--- src/rtl/ag32gbd_sram_arbiter.sv ---
`timescale 1ns/1ps
// ag32gbd_sram_arbiter
// Two-port arbiter in front of an asynchronous SRAM (17-bit address, 8-bit data).
// Each granted transaction runs SETUP / PULSE / HOLD for a fixed number of
// cycles and then pulses the owning port's ack for one cycle.
//
// Ports:
//   sys_clock, sys_reset       clock, synchronous active-high reset
//   pN_req/we/addr/wdata       port N request (held until ack)
//   pN_ack, pN_rdata           port N completion pulse and read data (held)
//   sram_addr, sram_dq_out     SRAM address and write data
//   sram_dq_oe, sram_dq_in     data-bus drive enable and read data in
//   sram_nCS/nWE/nOE           SRAM strobes, active low
//   busy, grant_id             not idle; port owning current/last transaction
//
// Optional: define AG32GBD_ARB_STARVE_GUARD_EN to force a port-1 grant after
// STARVE_LIMIT consecutive port-0 grants made while port 1 was waiting.
//
// state | meaning
// IDLE  | sample requests, latch winner's command
// SETUP | address and nCS asserted, strobes high
// PULSE | nWE (write) or nOE (read) low; read data captured on last cycle
// HOLD  | strobes high, address/data still driven
// ACK   | nCS released, one-cycle ack to the granted port
module ag32gbd_sram_arbiter #(
  parameter int unsigned T_SETUP      = 2,
  parameter int unsigned T_PULSE      = 3,
  parameter int unsigned T_HOLD       = 1,
  parameter int unsigned STARVE_LIMIT = 4
) (
  input  logic        sys_clock,
  input  logic        sys_reset,
  input  logic        p0_req,
  input  logic        p0_we,
  input  logic [16:0] p0_addr,
  input  logic [7:0]  p0_wdata,
  output logic        p0_ack,
  output logic [7:0]  p0_rdata,
  input  logic        p1_req,
  input  logic        p1_we,
  input  logic [16:0] p1_addr,
  input  logic [7:0]  p1_wdata,
  output logic        p1_ack,
  output logic [7:0]  p1_rdata,
  output logic [16:0] sram_addr,
  output logic [7:0]  sram_dq_out,
  output logic        sram_dq_oe,
  input  logic [7:0]  sram_dq_in,
  output logic        sram_nCS,
  output logic        sram_nWE,
  output logic        sram_nOE,
  output logic        busy,
  output logic        grant_id
);

  if (T_SETUP < 1 || T_SETUP > 15 || T_PULSE < 1 || T_PULSE > 15 ||
      T_HOLD < 1 || T_HOLD > 15 || STARVE_LIMIT < 1 || STARVE_LIMIT > 15) begin : g_bad_param
    $error("ag32gbd_sram_arbiter: timing/starve parameter out of range 1-15");
  end

  typedef enum logic [2:0] {S_IDLE, S_SETUP, S_PULSE, S_HOLD, S_ACK} state_t;

  // Timers load (N-1) on phase entry and count down to a terminal count of 0.
  localparam logic [3:0] SETUP_LD = 4'(T_SETUP - 1);
  localparam logic [3:0] PULSE_LD = 4'(T_PULSE - 1);
  localparam logic [3:0] HOLD_LD  = 4'(T_HOLD - 1);

  state_t      state_q, state_d;
  logic [3:0]  tmr_q, tmr_d;
  logic        grant_q, grant_d;
  logic        we_q, we_d;
  logic [16:0] addr_q, addr_d;
  logic [7:0]  wdata_q, wdata_d;
  logic [7:0]  rbuf_q, rbuf_d;
  logic [7:0]  p0_rdata_q, p0_rdata_d;
  logic [7:0]  p1_rdata_q, p1_rdata_d;
  logic        force_p1;
  logic        pick_p1;
  logic        grant_now;

  assign grant_now = (state_q == S_IDLE) && (p0_req || p1_req);
  assign pick_p1   = p1_req && (!p0_req || force_p1);

`ifdef AG32GBD_ARB_STARVE_GUARD_EN
  logic [3:0] starve_q, starve_d;

  assign force_p1 = p0_req && p1_req && (starve_q == 4'(STARVE_LIMIT));

  always_comb begin
    starve_d = starve_q;
    if (state_q == S_IDLE) begin
      if (!p1_req || (grant_now && pick_p1)) begin
        starve_d = 4'd0;
      end else if (grant_now && starve_q != 4'hF) begin
        starve_d = starve_q + 4'd1;
      end
    end
  end

  always_ff @(posedge sys_clock) begin
    if (sys_reset) starve_q <= 4'd0;
    else           starve_q <= starve_d;
  end
`else
  assign force_p1 = 1'b0;
`endif

  always_comb begin
    state_d    = state_q;
    tmr_d      = tmr_q;
    grant_d    = grant_q;
    we_d       = we_q;
    addr_d     = addr_q;
    wdata_d    = wdata_q;
    rbuf_d     = rbuf_q;
    p0_rdata_d = p0_rdata_q;
    p1_rdata_d = p1_rdata_q;
    case (state_q)
      S_IDLE: begin
        if (grant_now) begin
          grant_d = pick_p1;
          we_d    = pick_p1 ? p1_we    : p0_we;
          addr_d  = pick_p1 ? p1_addr  : p0_addr;
          wdata_d = pick_p1 ? p1_wdata : p0_wdata;
          tmr_d   = SETUP_LD;
          state_d = S_SETUP;
        end
      end
      S_SETUP: begin
        if (tmr_q == 4'd0) begin
          tmr_d   = PULSE_LD;
          state_d = S_PULSE;
        end else begin
          tmr_d = tmr_q - 4'd1;
        end
      end
      S_PULSE: begin
        if (tmr_q == 4'd0) begin
          if (!we_q) rbuf_d = sram_dq_in;
          tmr_d   = HOLD_LD;
          state_d = S_HOLD;
        end else begin
          tmr_d = tmr_q - 4'd1;
        end
      end
      S_HOLD: begin
        if (tmr_q == 4'd0) begin
          // Port rdata only changes as ack rises, so it never moves early.
          if (!we_q) begin
            if (grant_q) p1_rdata_d = rbuf_q;
            else         p0_rdata_d = rbuf_q;
          end
          state_d = S_ACK;
        end else begin
          tmr_d = tmr_q - 4'd1;
        end
      end
      S_ACK:   state_d = S_IDLE;
      default: state_d = S_IDLE;
    endcase
  end

  always_ff @(posedge sys_clock) begin
    if (sys_reset) begin
      state_q    <= S_IDLE;
      tmr_q      <= 4'd0;
      grant_q    <= 1'b0;
      we_q       <= 1'b0;
      addr_q     <= 17'd0;
      wdata_q    <= 8'd0;
      rbuf_q     <= 8'd0;
      p0_rdata_q <= 8'd0;
      p1_rdata_q <= 8'd0;
    end else begin
      state_q    <= state_d;
      tmr_q      <= tmr_d;
      grant_q    <= grant_d;
      we_q       <= we_d;
      addr_q     <= addr_d;
      wdata_q    <= wdata_d;
      rbuf_q     <= rbuf_d;
      p0_rdata_q <= p0_rdata_d;
      p1_rdata_q <= p1_rdata_d;
    end
  end

  logic in_xfer;
  assign in_xfer = (state_q == S_SETUP) || (state_q == S_PULSE) || (state_q == S_HOLD);

  assign sram_addr   = addr_q;
  assign sram_dq_out = wdata_q;
  assign sram_dq_oe  = in_xfer && we_q;
  assign sram_nCS    = !in_xfer;
  assign sram_nWE    = !((state_q == S_PULSE) && we_q);
  assign sram_nOE    = !((state_q == S_PULSE) && !we_q);
  assign busy        = (state_q != S_IDLE);
  assign grant_id    = grant_q;
  assign p0_ack      = (state_q == S_ACK) && !grant_q;
  assign p1_ack      = (state_q == S_ACK) && grant_q;
  assign p0_rdata    = p0_rdata_q;
  assign p1_rdata    = p1_rdata_q;

endmodule

--- config.mk ---
export PLATFORM = ihp-sg13g2
export DESIGN_NAME = ag32gbd_sram_arbiter
export DESIGN_NICKNAME = d
export VERILOG_FILES = /design/src/rtl/ag32gbd_sram_arbiter.sv
export SDC_FILE = /design/constraint.sdc
export NUM_CORES = 1
export LEC_CHECK = 0
export ABC_CLOCK_PERIOD_IN_PS = 1860
export BUFFER_PORTS_ARGS = -buffer_cell sg13g2_buf_2
export CORE_MARGIN = 20
export CORE_UTILIZATION = 56
export CTS_BUF_LIST = sg13g2_buf_16
export CTS_CLUSTER_SIZE = 7
export DETAILED_ROUTE_END_ITERATION = 8
export PLACE_DENSITY = 0.91
export SYNTH_ARGS = -nofsm -noshare
export SYNTH_HDL_FRONTEND = slang
export SYNTH_SLANG_ARGS = --single-unit
export TNS_END_PERCENT = 20
--- constraint.sdc ---
create_clock -name sys_clock -period 1.86 [get_ports sys_clock]
set_input_delay 0.093 -clock sys_clock [delete_from_list [all_inputs] [get_ports sys_clock]]
set_output_delay 0.093 -clock sys_clock [all_outputs]
set_load 0.02 [all_outputs]
# Yosys cells after proc, flatten, opt, wreduce, memory -nomap -nowiden
# Cells that the tools add are included.
[word_totals]
wordCells = 60
regBits = 58
out_inout_bits = 49
[classes]
bitwise = 2
add_sub_neg = 1
n_mux = 13
n_eq_ne = 9
reduce_logical = 26
[op_table]
columns = ["op", "count"]
rows = [
  ["$mux W17", 1],
  ["$mux W4", 4],
  ["$pmux W4 S4", 1],
  ["$mux W3", 4],
  ["$pmux W3 S4", 1],
  ["$reduce_and A4 Y1", 3],
  ["$ne A2 B2 Y1 const B", 5],
  ["$mux W8", 1],
  ["$logic_and A1 B1 Y1", 7],
  ["$eq A3 B2 Y1 const B", 2],
  ["$logic_not A1 Y1", 6],
  ["$reduce_and A3 Y1", 2],
  ["$logic_not A4 Y1", 1],
  ["$reduce_bool A4 Y1", 1],
  ["$sub A4 B1 Y4 const B", 1],
  ["$eq A3 B1 Y1 const B", 1],
  ["$eq A3 B3 Y1 const B", 1],
  ["$logic_not A3 Y1", 1],
  ["$logic_or A1 B1 Y1", 3],
  ["$reduce_bool A3 Y1", 1],
  ["$not A1 Y1", 2],
  ["$reduce_and A2 Y1", 1],
  ["$mux W1", 1],
]

# Logic depth before layout (Yosys ltp)
# Gate-level depths: netlist of the first run.
[logic_depth]
word_depth = 4
mapped_depth = 7
depth_no_buf = 4

# Worst setup path after synthesis of the first run
# No wires, ideal clock.
[synth_timing]
path_type = "register -> register"
start = "register tmr_q[0]"
end = "register p0_rdata_q[0], in the netlist p0_rdata[0]"
t_required_ns = 1.738
stages_incl_launch_ff = 5
synth_period_minus_slack_ns = 1.152
setup_slack_ns = 0.708
arrival_ns = 1.029
path_cell_list = "dfrbpq_1 -> nor4_2 -> nand2_2 -> nor4_2 -> mux2_1"
[synth_via]
elab_chain_cells = 2
[synth_lines]
columns = ["element", "line", "text"]
rows = [
  ["from (decl)", "69", "logic [3:0] tmr_q, tmr_d;"],
  ["from (signal assigned)", "176", "tmr_q <= tmr_d;"],
  ["$logic_not A4 Y1", "147", "if (tmr_q == 4'd0) begin"],
  ["$reduce_and A4 Y1 (no line)", "n/a", ""],
  ["to (signal assigned)", "182", "p0_rdata_q <= p0_rdata_d;"],
  ["to (decl)", "75", "logic [7:0] p0_rdata_q, p0_rdata_d;"],
]
# Every way passes these cells.
# A chain may end at the register's enable or synchronous reset.

# Worst setup path after layout of the first run
[layout_timing]
start = "register state_q[0]"
end = "register addr_q[12], in the netlist sram_addr[12]"
[layout_via]
elab_chain_cells = 3
[layout_lines]
columns = ["element", "line", "text"]
rows = [
  ["from (decl)", "68", "state_t state_q, state_d;"],
  ["from (signal assigned)", "175", "state_q <= state_d;"],
  ["$logic_not A3 Y1 (*)", "81, 118", ""],
  ["$logic_and A1 B1 Y1", "81", "assign grant_now = (state_q == S_IDLE) && (p0_req || p1_req);"],
  ["$reduce_and A2 Y1 (no line) (*)", "n/a", ""],
  ["to (signal assigned)", "179", "addr_q <= addr_d;"],
  ["to (decl)", "72", "logic [16:0] addr_q, addr_d;"],
]
# Mark *: on every way between the ends. The rest lies on a longest branch, timed or not.

==> results.yml, run 1 <==
synth:
  synth_area_leaders: "dfrbpq_1 51%, mux2_1 14%, nor2_1 7.6%"
  synthFlopType: "dfrbpq_1"
  synth-seq-cells: 58
  avgSynthCellArea_um2: 17.8
  synth_top_cell_by_area: "dfrbpq_1"
  yosys_warnings: 1
  yosysSeqAreaShare_pct: 51.4
  synth_cell_types: 31
  synthCells: 310
  yosys-top-cells-count: "58 x dfrbpq_1, 58 x nor2_1, 43 x mux2_1"
  synth_top_area_share_pct: 51.4
  netlist_area_um2: 5530
die:
  die_h_um: 139
  initial_core_util_pct: 59.2
  chipWidth_um: 139
  die_area_um2: 19400
  core-area_um2: 9340
  ios: 113
  nWellTaps: 0
  rows: 25
route:
  metal3_length_mm: 5.09
  wl_mm: 13.1
  drt_iter0_drc: 221
  wire_per_inst_um: 25.7
  route.metal4.wl_um: 554
  ant_nets: 0
  drt-metal2-wl_mm: 7.40
  vias: 2767
  drc: 0
  via_per_inst: 5.44
  firstDrtPassIters: 4
place:
  routabilityCongestion: 0.572
  detailedPlace.worstSlack_ps: 480
  io_buffer_count: 112
  dp_cells: 486
  detailed_place_hpwl_mm: 10.0
critical_path:
  cp_max_fo: 8
  crit_type: "register to register"
  end_kind: "register"
  cpMaxStageDelayCell: "nor2b_1"
  slowest_delay_ps: 300
  cpMostUsedCell: "buf_1"
  startpoint_type: "register"
  path_cells: "nor3_2 -> nor2b_1 -> buf_1 -> buf_1 -> nor2_1 -> nor3_1"
  critPathArrivalTime_ps: 1470
  cp.required_ps: 1940
run_status:
  status: "finished with violations"
  violations: "fanout limit"
timing:
  grt_setup_unrepaired: "no"
  hold_violations: 0
  worst_pin_slew_ps: 489
  setup_viol: 0
  tns_ps: 0
  slew_headroom_pct: 80.5
  slew_violations: 0
  fmax_mhz: 717
  setup_ws_ps: 465
  min_period_over_period_pct: 75.0
  drv_fanout: 1
  finClkSkew_ps: 14.2
  final.min_clock_period_ps: 1390
clock_tree:
  cts.sinks: 58
  h-tree-depth: 4
  cts_setup_buffers: 0
  cts-root-buf: "buf_16"
  numCtsBuffers: 17
  clock_latency_ps: 220
  ctsHoldBuffers: 0
  cts_tree: "done"
  cts-resized-gates: 0
  cts_buffer_depth: 2
  clkTransAtPathRegs_ps: 20
global_routing:
  grt_pass1_wl_mm: 19.9
  grt_max_degree: 17
  grt_pass1_vias: 2761
  antenna_found_initial: 0
  overflow: 0
  grt_usage_pct: 9.35
run:
  maxCapViolCount: 0
final_layout:
  stdcell_count: 509
  area_growth_pct: 39.5
  fin_nets: 569
  diodes: 0
  layout-drive-gt1-share_pct: 26.9
  num-fill-cells: 331
power_and_ir_drop:
  p_per_area_nw_per_um2: 663
  ir_worst_vdd_v: 0.00641
  power_uw: 5120
  leakage_uw: 0.169
worst_hold_path:
  hp-class: "input port to register"
==> where the power goes <==
part | switching, µW | internal (µW)
logic | 676 | 465
clock network | 470 | 1320
registers | 134 | 2050
==> metrics by stage <==
step	utilization [%]	hold slack, ps	area (µm²)
after global placement	73.9	264	6910
after global routing	82.5	36.5	7710
after detailed placement	73.9	268	6910
after CTS	82.5	41.6	7710
after floorplan	-	199	5940
final	82.5	46.8	7710
==> critical path: cells and delay by family (launching register included) <==
family | cells | cell delay, ps
flip-flops | 1 | 260
AND/OR/NAND/NOR | 4 | 670
buffers and inverters | 2 | 340
==> layer usage <==
| layer | track usage [%] | up-vias | part of all wire [%] |
|---|---|---|---|
| Metal2 | 25.6 | 1256 | 57 |
| Metal4 | 0.527 | 5 | 4.2 |
| Metal1 | - | 1424 | - |
| Metal5 | 0 | - | 0.24 |
| Metal3 | 13.0 | 82 | 39 |
==> sequential cells by signal (all words and copies together), names as in the netlist <==
| signal | count |
|---|---|
| rbuf_q | 8 |
| grant_id | 1 |
| sram_dq_out | 8 |
| we_q | 1 |
| state_q | 3 |
| tmr_q | 4 |
| p1_rdata | 8 |
| p0_rdata | 8 |
| sram_addr | 17 |
==> cell families (layout without fill, tap and decap cells) <==
group	Yosys count	count (layout)	share of synthesized area [%]
and+or+nand+nor	158	158	25.0
DFF	58	58	51.4
muxes	43	43	14.1
buffers and inverters	28	170	5.35
AOI/OAI and AO/OA	21	21	3.71
other	1	58	0.131
xor gates and xnor gates	1	1	0.263
==> final timing paths <==
kind                 startpoint       endpoint  slack [ps]  cells past startpoint
setup / recovery     state_q[0]  sram_addr[12]         470                      6
hold / removal    sram_dq_in[6]      rbuf_q[6]          50                      3
setup reg to reg     state_q[0]  sram_addr[12]         470                      6
hold reg to reg       rbuf_q[2]      rbuf_q[2]         310                      2
==> cells in the final DEF (no fill, tap or decap) <==
| master | instances |
|---|---|
| tiehi | 58 |
| nand2_2 | 1 |
| nand2_1 | 12 |
| buf_16 | 17 |
| a21o_1 | 1 |
| buf_2 | 112 |
| o21ai_1 | 4 |
| mux2_1 | 43 |
| nand3b_1 | 1 |
| inv_1 | 11 |
| nor2_2 | 1 |
| nor3_1 | 31 |
| nand2b_2 | 1 |
| dfrbpq_1 | 58 |
| or4_1 | 1 |
| or2_1 | 2 |
| buf_1 | 30 |
| and2_1 | 2 |
| a21oi_1 | 14 |
| xnor2_1 | 1 |
| nor4_1 | 2 |
| nand3_1 | 1 |
| and3_1 | 1 |
| a221oi_1 | 2 |
| nor4_2 | 3 |
| nor2_1 | 58 |
| nand2b_1 | 10 |
| nor2b_1 | 29 |
| nor3_2 | 1 |
| or4_2 | 1 |
==> final cells by class <==
cell class	instances	area (µm²)	share of cell area [%]
flip-flops and latches	58	2840	36.8
clock buffers	17	771	10.0
multi-input cells	223	2380	30.9
repair buffers	142	1230	16.0
tie cells	58	421	5.46
clock inverters	6	32.7	0.424
inverters	5	27.2	0.353
Power figures use the tool's default switching activity.
==> run 2: changes to the inputs <==
--- a/config.mk
+++ b/config.mk
@@ -5,14 +5,14 @@
 export SDC_FILE = /design/constraint.sdc
 export NUM_CORES = 1
 export LEC_CHECK = 0
-export ABC_CLOCK_PERIOD_IN_PS = 1860
+export ABC_CLOCK_PERIOD_IN_PS = 1380
 export BUFFER_PORTS_ARGS = -buffer_cell sg13g2_buf_2
 export CORE_MARGIN = 20
-export CORE_UTILIZATION = 56
+export CORE_UTILIZATION = 52
 export CTS_BUF_LIST = sg13g2_buf_16
 export CTS_CLUSTER_SIZE = 7
 export DETAILED_ROUTE_END_ITERATION = 8
-export PLACE_DENSITY = 0.91
+export PLACE_DENSITY = 0.85
 export SYNTH_ARGS = -nofsm -noshare
 export SYNTH_HDL_FRONTEND = slang
 export SYNTH_SLANG_ARGS = --single-unit
==> constraint.sdc (replaced) <==
create_clock -name sys_clock -period 1.38 [get_ports sys_clock]
set_input_delay 0.069 -clock sys_clock [delete_from_list [all_inputs] [get_ports sys_clock]]
set_output_delay 0.069 -clock sys_clock [all_outputs]
set_load 0.02 [all_outputs]
==> run 2 against run 1 <==
Against the previous run:
- the run still ends with fanout limit unresolved
- utilization down 5.4 points
- sequential power is 34% higher
- cell area is 0.94% higher
- wire length down 4.5%
- critical path type unchanged
- largest power group unchanged
==> results.yml, run 2 (same netlist as run 1, synthesis figures left out) <==
run_status:
  status: "finished with violations"
  violations: "fanout limit"
final_layout:
  layout-drive-gt1-share_pct: 27.5
  diodes: 0
  fin_nets: 577
  multiInputGateArea_um2: 2380
  register_area_um2: 2840
  final_common_cell: "buf_2"
  design_area_um2: 7780
  area_growth_pct: 40.8
  num-fill-cells: 447
  final_cell_mix: "116 x buf_2, 58 x nor2_1, 58 x dfrbpq_1, 58 x tiehi, 43 x mux2_1"
  largest_register_ffs: 17
power_and_ir_drop:
  p_per_area_nw_per_um2: 884
  ir_worst_vdd_v: 0.00582
  power_uw: 6880
  leakage_uw: 0.200
clock_tree:
  cts.sinks: 58
  cts_buffer_depth: 2
  numCtsBuffers: 17
  ctsHoldBuffers: 0
  cts_setup_buffers: 0
  cts-resized-gates: 0
  clkTransAtPathRegs_ps: 20
  clock_latency_ps: 210
  cts-root-buf: "buf_16"
  cts_tree: "done"
  h-tree-depth: 4
global_routing:
  antenna_found_initial: 0
  grt_pass1_vias: 2764
  overflow: 0
  grt_usage_pct: 8.59
  grt_max_degree: 17
  grt_pass1_wl_mm: 18.9
die:
  die_h_um: 143
  core-area_um2: 10100
  rows: 26
  chipWidth_um: 143
  nWellTaps: 0
  die_area_um2: 20500
  ios: 113
  initial_core_util_pct: 54.8
route:
  vias: 2695
  wl_mm: 12.5
  drt-metal2-wl_mm: 7.31
  wire_per_inst_um: 24.1
  ant_nets: 0
  metal3_length_mm: 4.98
  drc: 0
  via_per_inst: 5.21
  route.metal4.wl_um: 201
  firstDrtPassIters: 4
  drt_iter0_drc: 122
timing:
  worst_pin_slew_ps: 283
  grt_setup_unrepaired: "no"
  slew_violations: 0
  setup_viol: 0
  min_period_over_period_pct: 91.6
  slew_headroom_pct: 88.7
  fmax_mhz: 791
  tns_ps: 0
  hold_violations: 0
  finClkSkew_ps: 12.5
  final.min_clock_period_ps: 1260
  drv_fanout: 1
critical_path:
  cp_max_fo: 8
  startpoint_type: "register"
  end_kind: "register"
  critPathArrivalTime_ps: 1350
  cp.required_ps: 1470
  crit_type: "register to register"
place:
  io_buffer_count: 112
  detailed_place_hpwl_mm: 10.2
  routabilityCongestion: 0.492
  placed_area_um2: 6980
worst_hold_path:
  hp-class: "input port to register"
run:
  maxCapViolCount: 0
run 2: worst paths after layout:
check / startpoint / cells after the start / slack (ps) / endpoint
hold reg to reg: rbuf_q[7] / 2 / 310 / rbuf_q[7]
setup reg to reg: tmr_q[0] / 5 / 120 / p1_rdata[4]
hold / removal: sram_dq_in[0] / 3 / 30 / rbuf_q[0]
setup / recovery: tmr_q[0] / 5 / 120 / p1_rdata[4]
run 2: critical path, cell delays in order (launching register included):
cell and delay, ps:
dfrbpq_1 230, or4_1 310, nor2_2 110, nand3_1 90, buf_1 200, mux2_1 180
run 2: final cells by class:
class,count,area share [%]
flip-flops and latches,58,36.5
multi-input cells,223,30.6
repair buffers,150,16.8
clock buffers,17,9.91
tie cells,58,5.41
clock inverters,6,0.420
inverters,5,0.350
run 2: through the flow:
stage	hold slack [ps]	worst slack [ps]	utilization, %	cells
floorplan	175	228	-	367
global placement	236	190	69.1	494
detailed placement	243	134	69.1	494
CTS	18.3	126	77.1	517
global route	20.2	32.9	77.1	517
finish	28.1	116	77.1	517
run 2: routing by layer:
layer / vias up / track usage, % / part of all wire (%)
Metal5: - / 0 / 0
Metal1: 1447 / - / -
Metal3: 39 / 11.8 / 40
Metal2: 1209 / 24.1 / 59
Metal4: 0 / 0 / 1.6
run 2: report_power, final:
part           internal [µW]  switching [µW]  total, µW
sequential              2760             166       2930
clock                   1780             625       2410
combinational            649             896       1550
total                   5190            1690       6880
==> run 3: changes to the inputs <==
--- a/config.mk
+++ b/config.mk
@@ -5,7 +5,7 @@
 export SDC_FILE = /design/constraint.sdc
 export NUM_CORES = 1
 export LEC_CHECK = 0
-export ABC_CLOCK_PERIOD_IN_PS = 1380
+export ABC_CLOCK_PERIOD_IN_PS = 1200
 export BUFFER_PORTS_ARGS = -buffer_cell sg13g2_buf_2
 export CORE_MARGIN = 20
 export CORE_UTILIZATION = 52
@@ -13,6 +13,7 @@
 export CTS_CLUSTER_SIZE = 7
 export DETAILED_ROUTE_END_ITERATION = 8
 export PLACE_DENSITY = 0.85
+export SLEW_MARGIN = 20
 export SYNTH_ARGS = -nofsm -noshare
 export SYNTH_HDL_FRONTEND = slang
 export SYNTH_SLANG_ARGS = --single-unit
==> constraint.sdc (replaced) <==
create_clock -name sys_clock -period 1.2 [get_ports sys_clock]
set_input_delay 0.06 -clock sys_clock [delete_from_list [all_inputs] [get_ports sys_clock]]
set_output_delay 0.06 -clock sys_clock [all_outputs]
set_load 0.02 [all_outputs]
==> run 3 against run 2 <==
Against the previous run:
- utilization grew 0.66 points
- the flow still finishes with violations (fanout limit)
- non-clock buffer count grew 2
- worst setup slack lost 44 ps
- critical endpoint is now p1_rdata[7]
- die area is the same
- flip-flop and latch count is the same
- clock-buffer cell count is the same
- final cell count grew 0.39%
- global-route usage grew 0.060 points
- largest power group unchanged
==> results.yml, run 3 (same netlist as run 1, synthesis figures left out) <==
die:
  chipWidth_um: 143
  nWellTaps: 0
  core-area_um2: 10100
  ios: 113
  rows: 26
  die_area_um2: 20500
  initial_core_util_pct: 54.8
  die_h_um: 143
route:
  vias: 2726
  firstDrtPassIters: 4
  wire_per_inst_um: 24.3
  wl_mm: 12.6
  via_per_inst: 5.25
  drc: 0
  drt_iter0_drc: 192
  ant_nets: 0
global_routing:
  grt_max_degree: 17
  antenna_found_initial: 0
  grt_pass1_wl_mm: 19.1
  overflow: 0
  grt_pass1_vias: 2732
  grt_usage_pct: 8.65
power_and_ir_drop:
  ir_worst_vdd_v: 0.0112
  power_uw: 8010
  p_per_area_nw_per_um2: 1020
  leakage_uw: 0.200
critical_path:
  cp.required_ps: 1290
  cp_max_fo: 8
  startpoint_type: "register"
  critPathArrivalTime_ps: 1220
  cpMaxStageDelayCell: "or4_1"
  end_kind: "register"
  slowest_delay_ps: 280
  crit_type: "register to register"
  r2r_slack_ps: 70
  path_cells: "or4_1 -> nor2_2 -> nand3_1 -> buf_2 -> mux2_1"
timing:
  fmax_mhz: 887
  finClkSkew_ps: 2.95
  tns_ps: 0
  grt_setup_unrepaired: "no"
  worst_pin_slew_ps: 223
  slew_headroom_pct: 91.1
  min_period_over_period_pct: 94.0
  setup_viol: 0
  final.min_clock_period_ps: 1130
  hold_violations: 0
  slew_violations: 0
  drv_fanout: 1
clock_tree:
  clock_latency_ps: 210
  cts.sinks: 58
  clkTransAtPathRegs_ps: 20
  h-tree-depth: 4
  ctsHoldBuffers: 0
  numCtsBuffers: 17
  cts-root-buf: "buf_16"
  cts_tree: "done"
  cts_buffer_depth: 2
place:
  detailed_place_hpwl_mm: 9.95
  io_buffer_count: 112
  routabilityCongestion: 0.491
final_layout:
  final_cell_mix: "119 x buf_2, 58 x nor2_1, 58 x tiehi"
  diodes: 0
  area_growth_pct: 42.0
  largest_register_ffs: 17
  fin_nets: 579
  multiInputGateArea_um2: 2380
  layout-drive-gt1-share_pct: 29.1
  final_common_cell: "buf_2"
  post-route-util_pct: 77.8
  num-fill-cells: 426
  register_area_um2: 2840
run:
  maxCapViolCount: 0
run_status:
  status: "finished with violations"
  violations: "fanout limit"
worst_hold_path:
  hp-class: "input port to register"
[run 3: worst paths after layout]
kind | startpoint | end | cells past startpoint
setup / recovery | tmr_q[3] | p1_rdata[7] | 5
hold / removal | sram_dq_in[1] | rbuf_q[1] | 3
setup reg to reg | tmr_q[3] | p1_rdata[7] | 5
hold reg to reg | rbuf_q[6] | rbuf_q[6] | 2
[run 3: power breakdown]
part | switching, µW | total (µW) | internal [µW]
Clock | 729 | 2780 | 2050
Sequential | 182 | 3360 | 3180
Combinational | 1060 | 1860 | 802
Total | 1970 | 8010 | 6030
[run 3: critical path: cells and delay by family (launching register included)]
| family | cells | cell delay, ps |
|---|---|---|
| buf+inv | 1 | 160 |
| flops | 1 | 210 |
| mux | 1 | 160 |
| simple gates | 3 | 470 |
[run 3: timing repair]
| item | 4_1_cts | 5_1_grt |
|---|---|---|
| gates resized for setup | 0 | 2 |
| setup buffers | 0 | 0 |
| setup endpoints to repair | 0 | 5 |
[run 3: area by class of cell]
type	count	share of cell area (%)
clock buffers	17	9.82
clock inverters	6	0.416
inverters	5	0.347
multi-input cells	223	30.4
flip-flops and latches	58	36.2
tie cells	58	5.36
repair buffers	152	17.5
[run 3: metrics by stage]
| step | setup slack, ps | hold WS, ps | instances | cell area [µm²] |
|---|---|---|---|---|
| final | 72.1 | 25.0 | 519 | 7850 |
| after global routing | 22.0 | 24.7 | 519 | 7850 |
| after global placement | 110 | 231 | 496 | 7040 |
| after detailed placement | 67.7 | 234 | 496 | 7040 |
| after floorplan | 48.5 | 166 | 367 | 5940 |
| after CTS | 54.2 | 11.3 | 519 | 7850 |
[run 3: routing by layer]
layer   track usage (%)  up-vias  share of wire (%)  wire, µm
Metal3             11.8       54                 39      4920
Metal1                -     1445                  -         -
Metal4                0        0                2.2       278
Metal2             24.4     1227                 59      7430
Metal5                0        -                  0         0
